### src/rtl/weight_batch_serializer.sv
// weight_batch_serializer: takes one candidate weight vector over a valid/ready
// handshake and emits it as back-to-back batches, one batch per clock. It then
// waits for the evaluator's error or a timeout before taking the next vector.
// Each element is {exception flags, payload}. Elements flagged as zero (00) get
// a cleared payload when the vector is captured.
module weight_batch_serializer #(
  parameter int ELEMENT_WIDTH         = 32,
  parameter int Extra                 = 2,
  parameter int Num_Unknowns          = 2,
  parameter int Num_Unknown_Per_Batch = 1,
  parameter int ERR_TIMEOUT           = 16
) (
  input  logic                                              clk,
  input  logic                                              rst,
  input  logic                                              in_valid,
  output logic                                              in_ready,
  input  logic [(ELEMENT_WIDTH+Extra)*Num_Unknowns-1:0]     in_weights,
  output logic                                              out_valid,
  output logic                                              out_first,
  output logic                                              out_last,
  output logic [(ELEMENT_WIDTH+Extra)*Num_Unknown_Per_Batch-1:0] out_weights,
  input  logic                                              err_valid,
  input  logic [ELEMENT_WIDTH+Extra-1:0]                    err_in,
  output logic [ELEMENT_WIDTH+Extra-1:0]                    err_out,
  output logic                                              done,
  output logic                                              timeout
);

  localparam int EW      = ELEMENT_WIDTH + Extra;
  localparam int VEC_W   = EW * Num_Unknowns;
  localparam int BATCH_W = EW * Num_Unknown_Per_Batch;
  localparam int NB      = Num_Unknowns / Num_Unknown_Per_Batch;
  localparam int CNT_W   = (NB > 1) ? $clog2(NB) : 1;
  localparam int TMO_W   = (ERR_TIMEOUT > 1) ? $clog2(ERR_TIMEOUT) : 1;

  localparam logic [CNT_W-1:0] LAST_BATCH = CNT_W'(NB - 1);
  localparam logic [TMO_W-1:0] LAST_TMO   = TMO_W'(ERR_TIMEOUT - 1);

  typedef enum logic [1:0] {IDLE, SEND, WAIT_ERR} state_t;

  state_t             state;
  logic [VEC_W-1:0]   shift_buf;
  logic [CNT_W-1:0]   batch_cnt;
  logic [TMO_W-1:0]   tmo_cnt;
  logic [VEC_W-1:0]   canon_vec;

  // Clear the payload of every element whose exception flags say "zero",
  // so downstream never sees a signed zero or stray payload bits.
  function automatic logic [VEC_W-1:0] canon_zero(input logic [VEC_W-1:0] v);
    logic [VEC_W-1:0] r;
    r = v;
    for (int i = 0; i < Num_Unknowns; i++) begin
      if (v[i*EW+ELEMENT_WIDTH +: Extra] == '0)
        r[i*EW +: ELEMENT_WIDTH] = '0;
    end
    return r;
  endfunction

  // Canonicalized view of the incoming vector, used only at capture.
  always_comb begin
    canon_vec = canon_zero(in_weights);
  end

  // Control FSM and all registered outputs. The first beat is loaded straight
  // from the captured vector; shift_buf holds the batches not yet sent.
  always_ff @(posedge clk or posedge rst) begin
    if (rst) begin
      state       <= IDLE;
      in_ready    <= 1'b1;
      out_valid   <= 1'b0;
      out_first   <= 1'b0;
      out_last    <= 1'b0;
      out_weights <= '0;
      err_out     <= '0;
      done        <= 1'b0;
      timeout     <= 1'b0;
      shift_buf   <= '0;
      batch_cnt   <= '0;
      tmo_cnt     <= '0;
    end else begin
      done    <= 1'b0;
      timeout <= 1'b0;
      unique case (state)
        IDLE: begin
          if (in_valid && in_ready) begin
            out_weights <= canon_vec[VEC_W-1 -: BATCH_W];
            shift_buf   <= canon_vec << BATCH_W;
            batch_cnt   <= '0;
            out_valid   <= 1'b1;
            out_first   <= 1'b1;
            out_last    <= (NB == 1);
            in_ready    <= 1'b0;
            state       <= SEND;
          end
        end
        SEND: begin
          if (batch_cnt == LAST_BATCH) begin
            // Last beat is on the bus now; out_weights keeps holding it.
            out_valid <= 1'b0;
            out_first <= 1'b0;
            out_last  <= 1'b0;
            tmo_cnt   <= '0;
            state     <= WAIT_ERR;
          end else begin
            out_weights <= shift_buf[VEC_W-1 -: BATCH_W];
            shift_buf   <= shift_buf << BATCH_W;
            batch_cnt   <= CNT_W'(batch_cnt + 1'b1);
            out_first   <= 1'b0;
            out_last    <= (CNT_W'(batch_cnt + 1'b1) == LAST_BATCH);
          end
        end
        WAIT_ERR: begin
          // A returned error takes priority over a timeout expiring the same cycle.
          if (err_valid) begin
            err_out  <= err_in;
            done     <= 1'b1;
            in_ready <= 1'b1;
            state    <= IDLE;
          end else if (tmo_cnt == LAST_TMO) begin
            timeout  <= 1'b1;
            in_ready <= 1'b1;
            state    <= IDLE;
          end else begin
            tmo_cnt <= TMO_W'(tmo_cnt + 1'b1);
          end
        end
        default: begin
          in_ready <= 1'b1;
          state    <= IDLE;
        end
      endcase
    end
  end

endmodule

### config.mk
export PLATFORM = ihp-sg13g2
export DESIGN_NAME = weight_batch_serializer
export DESIGN_NICKNAME = d
export VERILOG_FILES = /design/src/rtl/weight_batch_serializer.sv
export SDC_FILE = /design/constraint.sdc
export NUM_CORES = 1
export LEC_CHECK = 0
export ABC_AREA = 1
export BUFFER_PORTS_ARGS = -buffer_cell sg13g2_buf_2
export CAP_MARGIN = 25
export CORE_AREA = 20 20 219 222
export CTS_CLUSTER_DIAMETER = 100
export DETAILED_ROUTE_END_ITERATION = 12
export DIE_AREA = 0 0 239 242
export PLACE_DENSITY_LB_ADDON = 0.1
export RECOVER_POWER = 50
export SLEW_MARGIN = 20
export SYNTH_ARGS = -nofsm -noshare
export SYNTH_HDL_FRONTEND = slang
export SYNTH_SLANG_ARGS = --single-unit
### constraint.sdc
create_clock -name clk -period 2.94 [get_ports clk]
set_clock_uncertainty 0.2 [all_clocks]
set_input_delay 0.294 -clock clk [delete_from_list [all_inputs] [get_ports clk]]
set_output_delay 0.294 -clock clk [all_outputs]
set_load 0.01 [all_outputs]
==> out/metrics.yaml, run 1 <==
status: "finished with violations"
violations: "max-fanout violations"
total_power_mw: 7.546
cp.buffers_inverters: 6
final_net_count: 984
syn_avg_cell_area_um2: 19.04
crit_arrival_ns: 1.99
drv_cap: 0
syn2layout_area_growth_pct: 48.03
ctsHoldBuffers: 104
dr.pass1.iters: 4
cp-startpoint: "state[0]$_DFFE_PP0P_"
rsz0062_at_grt: "no"
maxUsedRoutingLayer: "Metal4"
wl_metal2_mm: 12.74
rows: 52
fp.dieW_um: 239
slew_headroom_pct: 90.32
crit_top_cell: "buf_1"
syn_nets: 620
core_area_um2: 39060
hold_viol_final: 0
cts_buffer_depth: 3
cp-end-kind: "flop"
cts_setup_buffers: 0
cts_resized: 0
peakVddDrop_mv: 6.124
maxSlewViolCount: 0
required_ns: 2.98
clk_latency_ns: 0.37
syn-cell-area_um2: 9785
postSynthCellCount: 514
fin_crit_ns: 1.948
drt.antenna.violating_nets: 0
place_ws_ns: 1.050
grt_pass1_wl_mm: 38.34
cpLargestDelayFamily: "buffers and inverters"
cp_slowest_cell: "dfrbpq_1"
fin_setup_tns_ns: 0
place_hpwl_mm: 18.79
finalWeightedCongestion: 0.5641
gr-total-overflow: 0
die_y_um: 242
antenna_found_initial: 0
crit_path_start_kind: "flop"
p_per_area_nw_per_um2: 520.9
well_tap_count: 0
clk_pin_slew_ns: 0.02
ys_ff_latch: 115
drtIter0Drc: 121
vias_per_cell: 5.280
setup_viol_count_final: 0
io-pin-count: 180
fmax_mhz: 513.3
cp.depth: 11
crit_chain: "inv_4, nor2_1, buf_1, nand2_2, nand2_2, buf_1, buf_1, buf_1, buf_1, nor2_1, a21oi_1"
cts_tree: "done"
setup_ws_ns: 0.9917
wl_metal3_mm: 12.14
critPathKind: "reg -> reg"
yosysUniqueCellTypes: 24
grt_pass1_vias: 5437
crit_fanout: 8
route.metal4.wl_um: 131
routed_wl_mm: 25.00
cts_buffers: 49
layout_commonest_cell: "buf_2"
yosys_warnings: 1
drv_fanout: 1
cts-htree-levels: 5
slowest_delay_ns: 0.22
fin_cells: 889
period_share_pct: 66.27
tightest_slew_ns: 0.2426
drc_errors: 0
final_layout_size_suffix_gt1_share_pct: 24.97
p_leak_nw: 1655
wl_per_cell_um: 28.13
portBuffers: 179
yosysSeqAreaShare_pct: 57.58
place_inst: 723
reg2reg_depth: 11
rr_startpoint: "state[0]$_DFFE_PP0P_"
cts_root_buffer: "buf_8"
antennaDiodeCount: 0
clock-sinks: 115
layout_common_cells: "buf_2, dfrbpq_1, dlygate4sd3_1, buf_1, inv_1"
final_core_util_pct: 37.08
die-area_um2: 57840
grt_max_degree: 17
groute.usage.overall_pct: 5.864
start_util_pct: 25.05
worst_hold_path_type: "in -> async"
vias: 4694
==> per-layer routing <==
metal	global-route usage, %	vias to the layer above
Metal3	10.26	20
Metal1	-	2554
Metal5	0	-
Metal4	0	0
Metal2	13.54	2120
==> flip-flops by register name, indices dropped and copies added (netlist names) <==
register	flops
timeout	1
out_first	1
out_valid	1
in_ready	1
out_weights	34
batch_cnt	1
done	1
state	2
shift_buf	34
err_out	34
out_last	1
tmo_cnt	4
==> report_power, final <==
part / total (mW) / internal, mW / switching (mW)
clock network: 2.27 / 1.62 / 0.646
registers: 3.44 / 3.19 / 0.247
logic: 1.84 / 0.875 / 0.962
total: 7.55 / 5.69 / 1.86
==> cells by family after synthesis <==
| logic type | after synthesis | share of synthesized area (%) |
|---|---|---|
| AOI/OAI and AO/OA | 81 | 8.147 |
| buffers and inverters | 87 | 9.087 |
| DFF | 115 | 57.58 |
| muxes | 34 | 6.305 |
| and+or+nand+nor | 197 | 18.88 |
==> path summary, 6_finish.rpt <==
check / to / slack, ns
hold / removal: err_out[20]$_DFFE_PP0P_ / 0.07
max in group asynchronous: err_out[5]$_DFFE_PP0P_ / 1.71
min in group clk: out_weights[9]$_DFFE_PP0P_ / 0.09
setup reg to reg: shift_buf[50]$_DFFE_PP0P_ / 0.99
hold reg to reg: out_weights[9]$_DFFE_PP0P_ / 0.09
setup / recovery: shift_buf[50]$_DFFE_PP0P_ / 0.99
==> cell type report <==
class,instances,area (µm²)
clock inverter,13,70.76
sequential,115,5634
multi-input combinational,312,3248
inverter,50,284.9
fill,2470,24580
timing repair buffer,350,3743
clock buffer,49,1504
==> synthesized netlist by cell type <==
library cell / n / area, µm²
inv_1: 45 / 244.9
buf_4: 7 / 101.6
buf_8: 9 / 212.3
nand2_1: 41 / 297.6
mux2_1: 34 / 616.9
o21ai_1: 8 / 72.58
buf_16: 3 / 136.1
buf_1: 7 / 50.80
dfrbpq_1: 115 / 5634
or2_1: 1 / 9.072
nor2b_1: 13 / 117.9
nand3b_1: 32 / 406.4
a21oi_1: 39 / 353.8
a21o_1: 1 / 12.70
nor2_2: 3 / 32.66
inv_2: 3 / 21.77
nand2_2: 7 / 76.20
nor2_1: 42 / 304.8
buf_2: 11 / 99.79
a22oi_1: 33 / 358.0
nand3_1: 35 / 317.5
inv_4: 2 / 21.77
nor2b_2: 21 / 266.7
nand2b_1: 2 / 18.14
==> per-stage QoR <==
stage | hold WS (ns) | cell area, µm²
after floorplan | 0.07670 | 9785
after global placement | 0.08565 | 11290
after detailed placement | 0.08840 | 11290
after CTS | 0.08179 | 14570
after global routing | 0.06510 | 14480
final | 0.07087 | 14480
Note: power is estimated with default switching activity, not from simulation.
==> run 2, diff against run 1 <==
==> constraint.sdc (replaced) <==
create_clock -name clk -period 1.6 [get_ports clk]
set_clock_uncertainty 0.2 [all_clocks]
set_input_delay 0.16 -clock clk [delete_from_list [all_inputs] [get_ports clk]]
set_output_delay 0.16 -clock clk [all_outputs]
set_load 0.01 [all_outputs]
==> run 2 against run 1 <==
The run still ends with max-fanout violations unresolved. Register-to-register slack got worse by 0.76 ns. Highest routed layer unchanged. Global-route usage about the same. Largest cell class unchanged. Core utilization increased by 0.45 points.
==> out/metrics.yaml, run 2 (same netlist as run 1, synthesis figures left out) <==
crit_chain: "nor2_1, nand2_2, inv_1, nand2_1, dlygate4sd3_1, o21ai_1"  # was inv_4, nor2_1, buf_1, nand2_2, nand2_2, buf_1, buf_1, buf_1, buf_1, nor2_1, a21oi_1
cts_buffer_depth: 3  # unchanged
finalWeightedCongestion: 0.5856  # was 0.5641
grt_pass1_vias: 5542  # was 5437
hold_viol_final: 0  # unchanged
p_leak_nw: 1646  # was 1655 nW
antenna_found_initial: 0  # unchanged
portBuffers: 179  # unchanged
clk_latency_ns: 0.36  # was 0.37 ns
clock-sinks: 115  # unchanged
clk_pin_slew_ns: 0.02  # about the same
critPathKind: "reg -> reg"  # unchanged
start_util_pct: 25.05  # unchanged
cts_tree: "done"  # unchanged
fin_setup_tns_ns: 0  # unchanged
fin_crit_ns: 1.371  # was 1.948 ns
vias: 4842  # was 4694
required_ns: 1.63  # was 2.98 ns
p_switching_mw: 3.451  # was 1.855 mW
rows: 52  # unchanged
layout_common_cells: "buf_1, buf_2, dfrbpq_1, dlygate4sd3_1, inv_1"  # was buf_2, dfrbpq_1, dlygate4sd3_1, buf_1, inv_1
io-pin-count: 180  # unchanged
holdPathStages: 2
cts_buffers: 49  # unchanged
rr_startpoint: "state[1]$_DFFE_PP0P_"  # was state[0]$_DFFE_PP0P_
final_area_um2: 14660  # was 14480 µm²
cp_slowest_cell: "dlygate4sd3_1"  # was dfrbpq_1
multi_input_area_um2: 3255  # was 3248 µm²
wl_per_cell_um: 27.78  # was 28.13 µm
cts_root_buffer: "buf_8"  # unchanged
slowest_delay_ns: 0.38  # was 0.22 ns
min_to: "out_weights[29]$_DFFE_PP0P_"
vias_per_cell: 5.321  # was 5.280
syn2layout_area_growth_pct: 49.80  # was 48.03%
crit_arrival_ns: 1.40  # was 1.99 ns
cp-end-kind: "flop"  # unchanged
cts_setup_buffers: 0  # unchanged
internal_power_mw: 10.48  # was 5.688 mW
rsz0062_at_grt: "no"  # unchanged
die_y_um: 242  # unchanged
violations: "max-fanout violations"  # unchanged
final.fill_count: 2469  # was 2470
reg_top3: "err_out (34), out_weights (34), shift_buf (34)"  # unchanged
crit_fanout: 4  # was 8
tightest_slew_ns: 0.2581  # was 0.2426 ns
drv_cap: 0  # unchanged
period_share_pct: 85.72  # was 66.27%
drtIter0Drc: 111  # was 121
p_per_area_nw_per_um2: 950.6  # was 520.9 nW/µm²
well_tap_count: 0  # unchanged
cpLargestDelayFamily: "buffers and inverters"  # unchanged
setup_viol_count_final: 0  # unchanged
layout_commonest_cell: "buf_1"  # was buf_2
placed_area_um2: 11490  # was 11290 µm²
r2r_setup_slack_ns: 0.23  # was 0.99 ns
combPwrFrac_pct: 24.8  # was 24.4%
final_layout_size_suffix_gt1_share_pct: 22.31  # was 24.97%
maxSlewViolCount: 0  # unchanged
die-area_um2: 57840  # unchanged
status: "finished with violations"  # unchanged
fp.dieW_um: 239  # unchanged
grt_pass1_wl_mm: 38.72  # was 38.34 mm
worstHoldStart: "out_weights[29]$_DFFE_PP0P_"
slew_headroom_pct: 89.71  # was 90.32%
reg2reg_to: "shift_buf[67]$_DFFE_PP0P_"  # was shift_buf[50]$_DFFE_PP0P_
clkPwrFrac_pct: 29.9  # was 30.1%
drt.antenna.violating_nets: 0  # unchanged
gr-total-overflow: 0  # unchanged
drv_fanout: 1  # unchanged
final_net_count: 1005  # was 984
groute.usage.overall_pct: 5.877  # was 5.864%
grt_max_degree: 17  # unchanged
fin_cells: 910  # was 889
pwr-share-seq_pct: 45.3  # was 45.6%
peakVddDrop_mv: 19.11  # was 6.124 mV
cp.buffers_inverters: 2  # was 6
fmax_mhz: 729.1  # was 513.3 MHz
worst_hold_path_type: "reg -> reg"  # was in -> async
antennaDiodeCount: 0  # unchanged
seq_area_um2: 5634  # unchanged
reg2reg_depth: 6  # was 11
total_power_mw: 13.93  # was 7.546 mW
cts-htree-levels: 5  # unchanged
crit_path_start_kind: "flop"  # unchanged
place_hpwl_mm: 19.23  # was 18.79 mm
core_area_um2: 39060  # unchanged
routed_wl_mm: 25.28  # was 25.00 mm
dr.pass1.iters: 4  # unchanged
p_sw_share_pct: 24.77  # was 24.59%
place_inst: 741  # was 723
drc_errors: 0  # unchanged
==> run 2: cell count changes in the layout (fill, tap and decap cells not counted), moves of 2 or more <==
cell           change
buf_1             +41
inv_2              +2
inv_1              -2
buf_4              +2
buf_2             -26
dlygate4sd3_1      +3
==> run 2: worst max-delay path by stage <==
stage / slack [ns] / cells after the start / startpoint / to
2_1_floorplan: 0.02 / 1 / rst / batch_cnt$_DFFE_PP0P_
3_3_place_gp: 0.23 / 5 / state[1]$_DFFE_PP0P_ / err_out[17]$_DFFE_PP0P_
3_5_place_dp: 0.21 / 5 / state[1]$_DFFE_PP0P_ / err_out[33]$_DFFE_PP0P_
4_1_cts: 0.19 / 5 / state[1]$_DFFE_PP0P_ / err_out[33]$_DFFE_PP0P_
5_1_grt: 0.10 / 8 / state[1]$_DFFE_PP0P_ / out_weights[13]$_DFFE_PP0P_
6_report: 0.23 / 6 / state[1]$_DFFE_PP0P_ / shift_buf[67]$_DFFE_PP0P_
==> run 2: timing repair <==
item | CTS | global route
setup endpoints to repair | 0 | 0
hold endpoints to repair | 110 | 0
hold buffers | 107 | 0
resized for setup | 0 | 0
==> run 2: worst min-delay path, stage by stage (launching register included) <==
cell      delay (ns)
dfrbpq_1        0.17
inv_1           0.03
a22oi_1         0.05
==> run 2: cell type report <==
class,instances,share of cell area (%)
sequential,115,38.43
multi-input combinational,312,22.21
inverter,50,1.968
clock inverter,13,0.4827
timing repair buffer,371,26.65
clock buffer,49,10.26
==> run 2: power by group through the flow <==
stage,registers [mW],clock network [mW],logic [mW]
3_3_place_gp,6.36,0,3.51
6_report,6.31,4.17,3.46
2_1_floorplan,6.44,0,2.19
4_1_cts,6.34,4.24,3.71
5_1_grt,6.43,4.40,3.91
3_5_place_dp,6.34,0,3.53
==> run 2: metal layers <==
layer,up-vias,GRT usage (%),wire [µm]
Metal1,2589,-,-
Metal2,2236,13.43,12710
Metal3,17,10.39,12470
Metal4,0,0,97
Metal5,-,0,0
==> run 2: through the flow <==
step / hold WS [ns] / setup WS, ns / util [%]
4_1_cts: 0.09990 / 0.1901 / 37.92
3_5_place_dp: 0.09375 / 0.2114 / 29.42
6_report: 0.09410 / 0.2285 / 37.53
2_1_floorplan: 0.05939 / 0.02422 / -
3_3_place_gp: 0.08662 / 0.2349 / 29.42
5_1_grt: 0.1120 / 0.1034 / 37.53
==> run 3, diff against run 2 <==
--- a/config.mk
+++ b/config.mk
@@ -13,7 +13,6 @@
 export DETAILED_ROUTE_END_ITERATION = 12
 export DIE_AREA = 0 0 239 242
 export PLACE_DENSITY_LB_ADDON = 0.1
-export RECOVER_POWER = 50
 export SLEW_MARGIN = 20
 export SYNTH_ARGS = -nofsm -noshare
 export SYNTH_HDL_FRONTEND = slang
==> run 3 against run 2 <==
The run still ends with max-fanout violations unresolved. Clock power barely moved. Fmax rose by 0.59%. Register-to-register slack barely moved. Sequential share of layout area fell by 0.40 points. Critical path depth fell by 1. Count of clock-buffer cells in the layout did not move. Non-clock buffer count did not move. Largest power group unchanged.
==> out/metrics.yaml, run 3 (same netlist as run 1, synthesis figures left out) <==
status: "finished with violations"  # unchanged
violations: "max-fanout violations"  # unchanged
ctsHoldBuffers: 107  # unchanged
groute.usage.overall_pct: 5.877  # unchanged
drv_cap: 0  # unchanged
required_ns: 1.64  # was 1.63 ns
fin_crit_ns: 1.363  # was 1.371 ns
routed_wl_mm: 25.40  # was 25.28 mm
layout_common_cells: "buf_2, dfrbpq_1, dlygate4sd3_1, buf_1, inv_1"  # was buf_1, buf_2, dfrbpq_1, dlygate4sd3_1, inv_1
antennaDiodeCount: 0  # unchanged
cts_buffers: 49  # unchanged
crit_arrival_ns: 1.41  # was 1.40 ns
holdWs_ns: 0.09518  # was 0.09410 ns
placed_area_um2: 11490  # unchanged
die_y_um: 242  # unchanged
rows: 52  # unchanged
crit_path_start_kind: "flop"  # unchanged
rsz0062_at_grt: "no"  # unchanged
syn2layout_area_growth_pct: 51.38  # was 49.80%
grtUsagemetal3_pct: 10.39  # unchanged
hold_viol_final: 0  # unchanged
wl_metal3_mm: 12.54  # was 12.47 mm
io-pin-count: 180  # unchanged
cp-end-kind: "flop"  # unchanged
grtUsagemetal2_pct: 13.43  # unchanged
drv_fanout: 1  # unchanged
cts_tree: "done"  # unchanged
antenna_found_initial: 0  # unchanged
grt_pass1_wl_mm: 38.72  # unchanged
cts_buffer_depth: 3  # unchanged
crit_fanout: 8  # was 4
tightest_slew_ns: 0.2568  # was 0.2581 ns
drt.antenna.violating_nets: 0  # unchanged
final_area_um2: 14810  # was 14660 µm²
peakVddDrop_mv: 19.34  # was 19.11 mV
route.metal4.wl_um: 120  # was 97 µm
finalWeightedCongestion: 0.5856  # unchanged
fp.dieW_um: 239  # unchanged
slew_headroom_pct: 89.76  # was 89.71%
wl_per_cell_um: 27.92  # was 27.78 µm
worst_hold_path_type: "reg -> reg"  # unchanged
wl_metal2_mm: 12.74  # was 12.71 mm
period_share_pct: 85.21  # was 85.72%
fmax_mhz: 733.4  # was 729.1 MHz
fin_cells: 910  # unchanged
core_area_um2: 39060  # unchanged
setup_viol_count_final: 0  # unchanged
use_metal4_pct: 0  # unchanged
layout_commonest_cell: "buf_2"  # was buf_1
fin_setup_tns_ns: 0  # unchanged
gr-total-overflow: 0  # unchanged
place_hpwl_mm: 19.23  # unchanged
cts_setup_buffers: 0  # unchanged
final.fill_count: 2430  # was 2469
reg_top3: "err_out (34), out_weights (34), shift_buf (34)"  # unchanged
start_util_pct: 25.05  # unchanged
cts_resized: 0  # unchanged
place_inst: 741  # unchanged
final_layout_size_suffix_gt1_share_pct: 31.10  # was 22.31%
drc_errors: 0  # unchanged
grt_pass1_vias: 5542  # unchanged
top_usage_layer: "Metal2"  # unchanged
drtIter0Drc: 101  # was 111
p_per_area_nw_per_um2: 954.3  # was 950.6 nW/µm²
dr.pass1.iters: 4  # unchanged
vias: 4823  # was 4842
critPathKind: "reg -> reg"  # unchanged
vias_per_cell: 5.300  # was 5.321
clk_latency_ns: 0.36  # about the same
cts_root_buffer: "buf_8"  # unchanged
p_leak_nw: 1646  # about the same
die-area_um2: 57840  # unchanged
final_net_count: 1005  # unchanged
portBuffers: 179  # unchanged
maxSlewViolCount: 0  # unchanged
grt_max_degree: 17  # unchanged
cts-htree-levels: 5  # unchanged
well_tap_count: 0  # unchanged
clock-sinks: 115  # unchanged
clk_pin_slew_ns: 0.02  # about the same
-- run 3: power by group --
group	switching (mW)	internal, mW	total [mW]
registers	0.463	5.86	6.33
logic	1.82	1.81	3.64
clock network	1.19	2.98	4.17
total	3.48	10.7	14.1
-- run 3: layout make-up --
type / instances / area [µm²] / area share [%]
Sequential cell: 115 / 5634 / 38.03
Timing Repair Buffer: 371 / 4052 / 27.35
Multi-Input combinational cell: 312 / 3262 / 22.02
Clock buffer: 49 / 1504 / 10.15
Inverter: 50 / 290.3 / 1.960
Clock inverter: 13 / 70.76 / 0.4777
-- run 3: through the flow --
stage                     total power [mW]  util, %  setup slack (ns)
after detailed placement             9.876    29.42            0.2114
after global placement               9.864    29.42            0.2349
after CTS                            14.29    37.92            0.1901
final                                14.14    37.92            0.2366
after global routing                 14.92    37.92            0.1149
after floorplan                      8.633        -           0.02422
-- run 3: worst max-delay path: stages, from the launching register on --
cell      delay, ns
dfrbpq_1       0.23
nand2_2        0.11
inv_2          0.05
nand2_1        0.22
buf_1          0.25
mux2_1         0.18
-- run 3: worst paths after layout --
kind,startpoint,to,slack [ns],cells after the start
max in group asynchronous,rst,out_weights[5]$_DFFE_PP0P_,0.44,5
setup reg to reg,state[1]$_DFFE_PP0P_,err_out[33]$_DFFE_PP0P_,0.24,5
min in group asynchronous,rst,shift_buf[61]$_DFFE_PP0P_,0.28,3
setup / recovery,state[1]$_DFFE_PP0P_,err_out[33]$_DFFE_PP0P_,0.24,5
hold / removal,out_weights[6]$_DFFE_PP0P_,out_weights[6]$_DFFE_PP0P_,0.1,2
hold reg to reg,out_weights[6]$_DFFE_PP0P_,out_weights[6]$_DFFE_PP0P_,0.1,2
-- run 3: routing by layer --
| layer | share of wire, % | vias to the layer above |
|---|---|---|
| Metal5 | 0 | - |
| Metal4 | 0.47 | 0 |
| Metal3 | 49 | 18 |
| Metal2 | 50 | 2219 |
| Metal1 | - | 2586 |
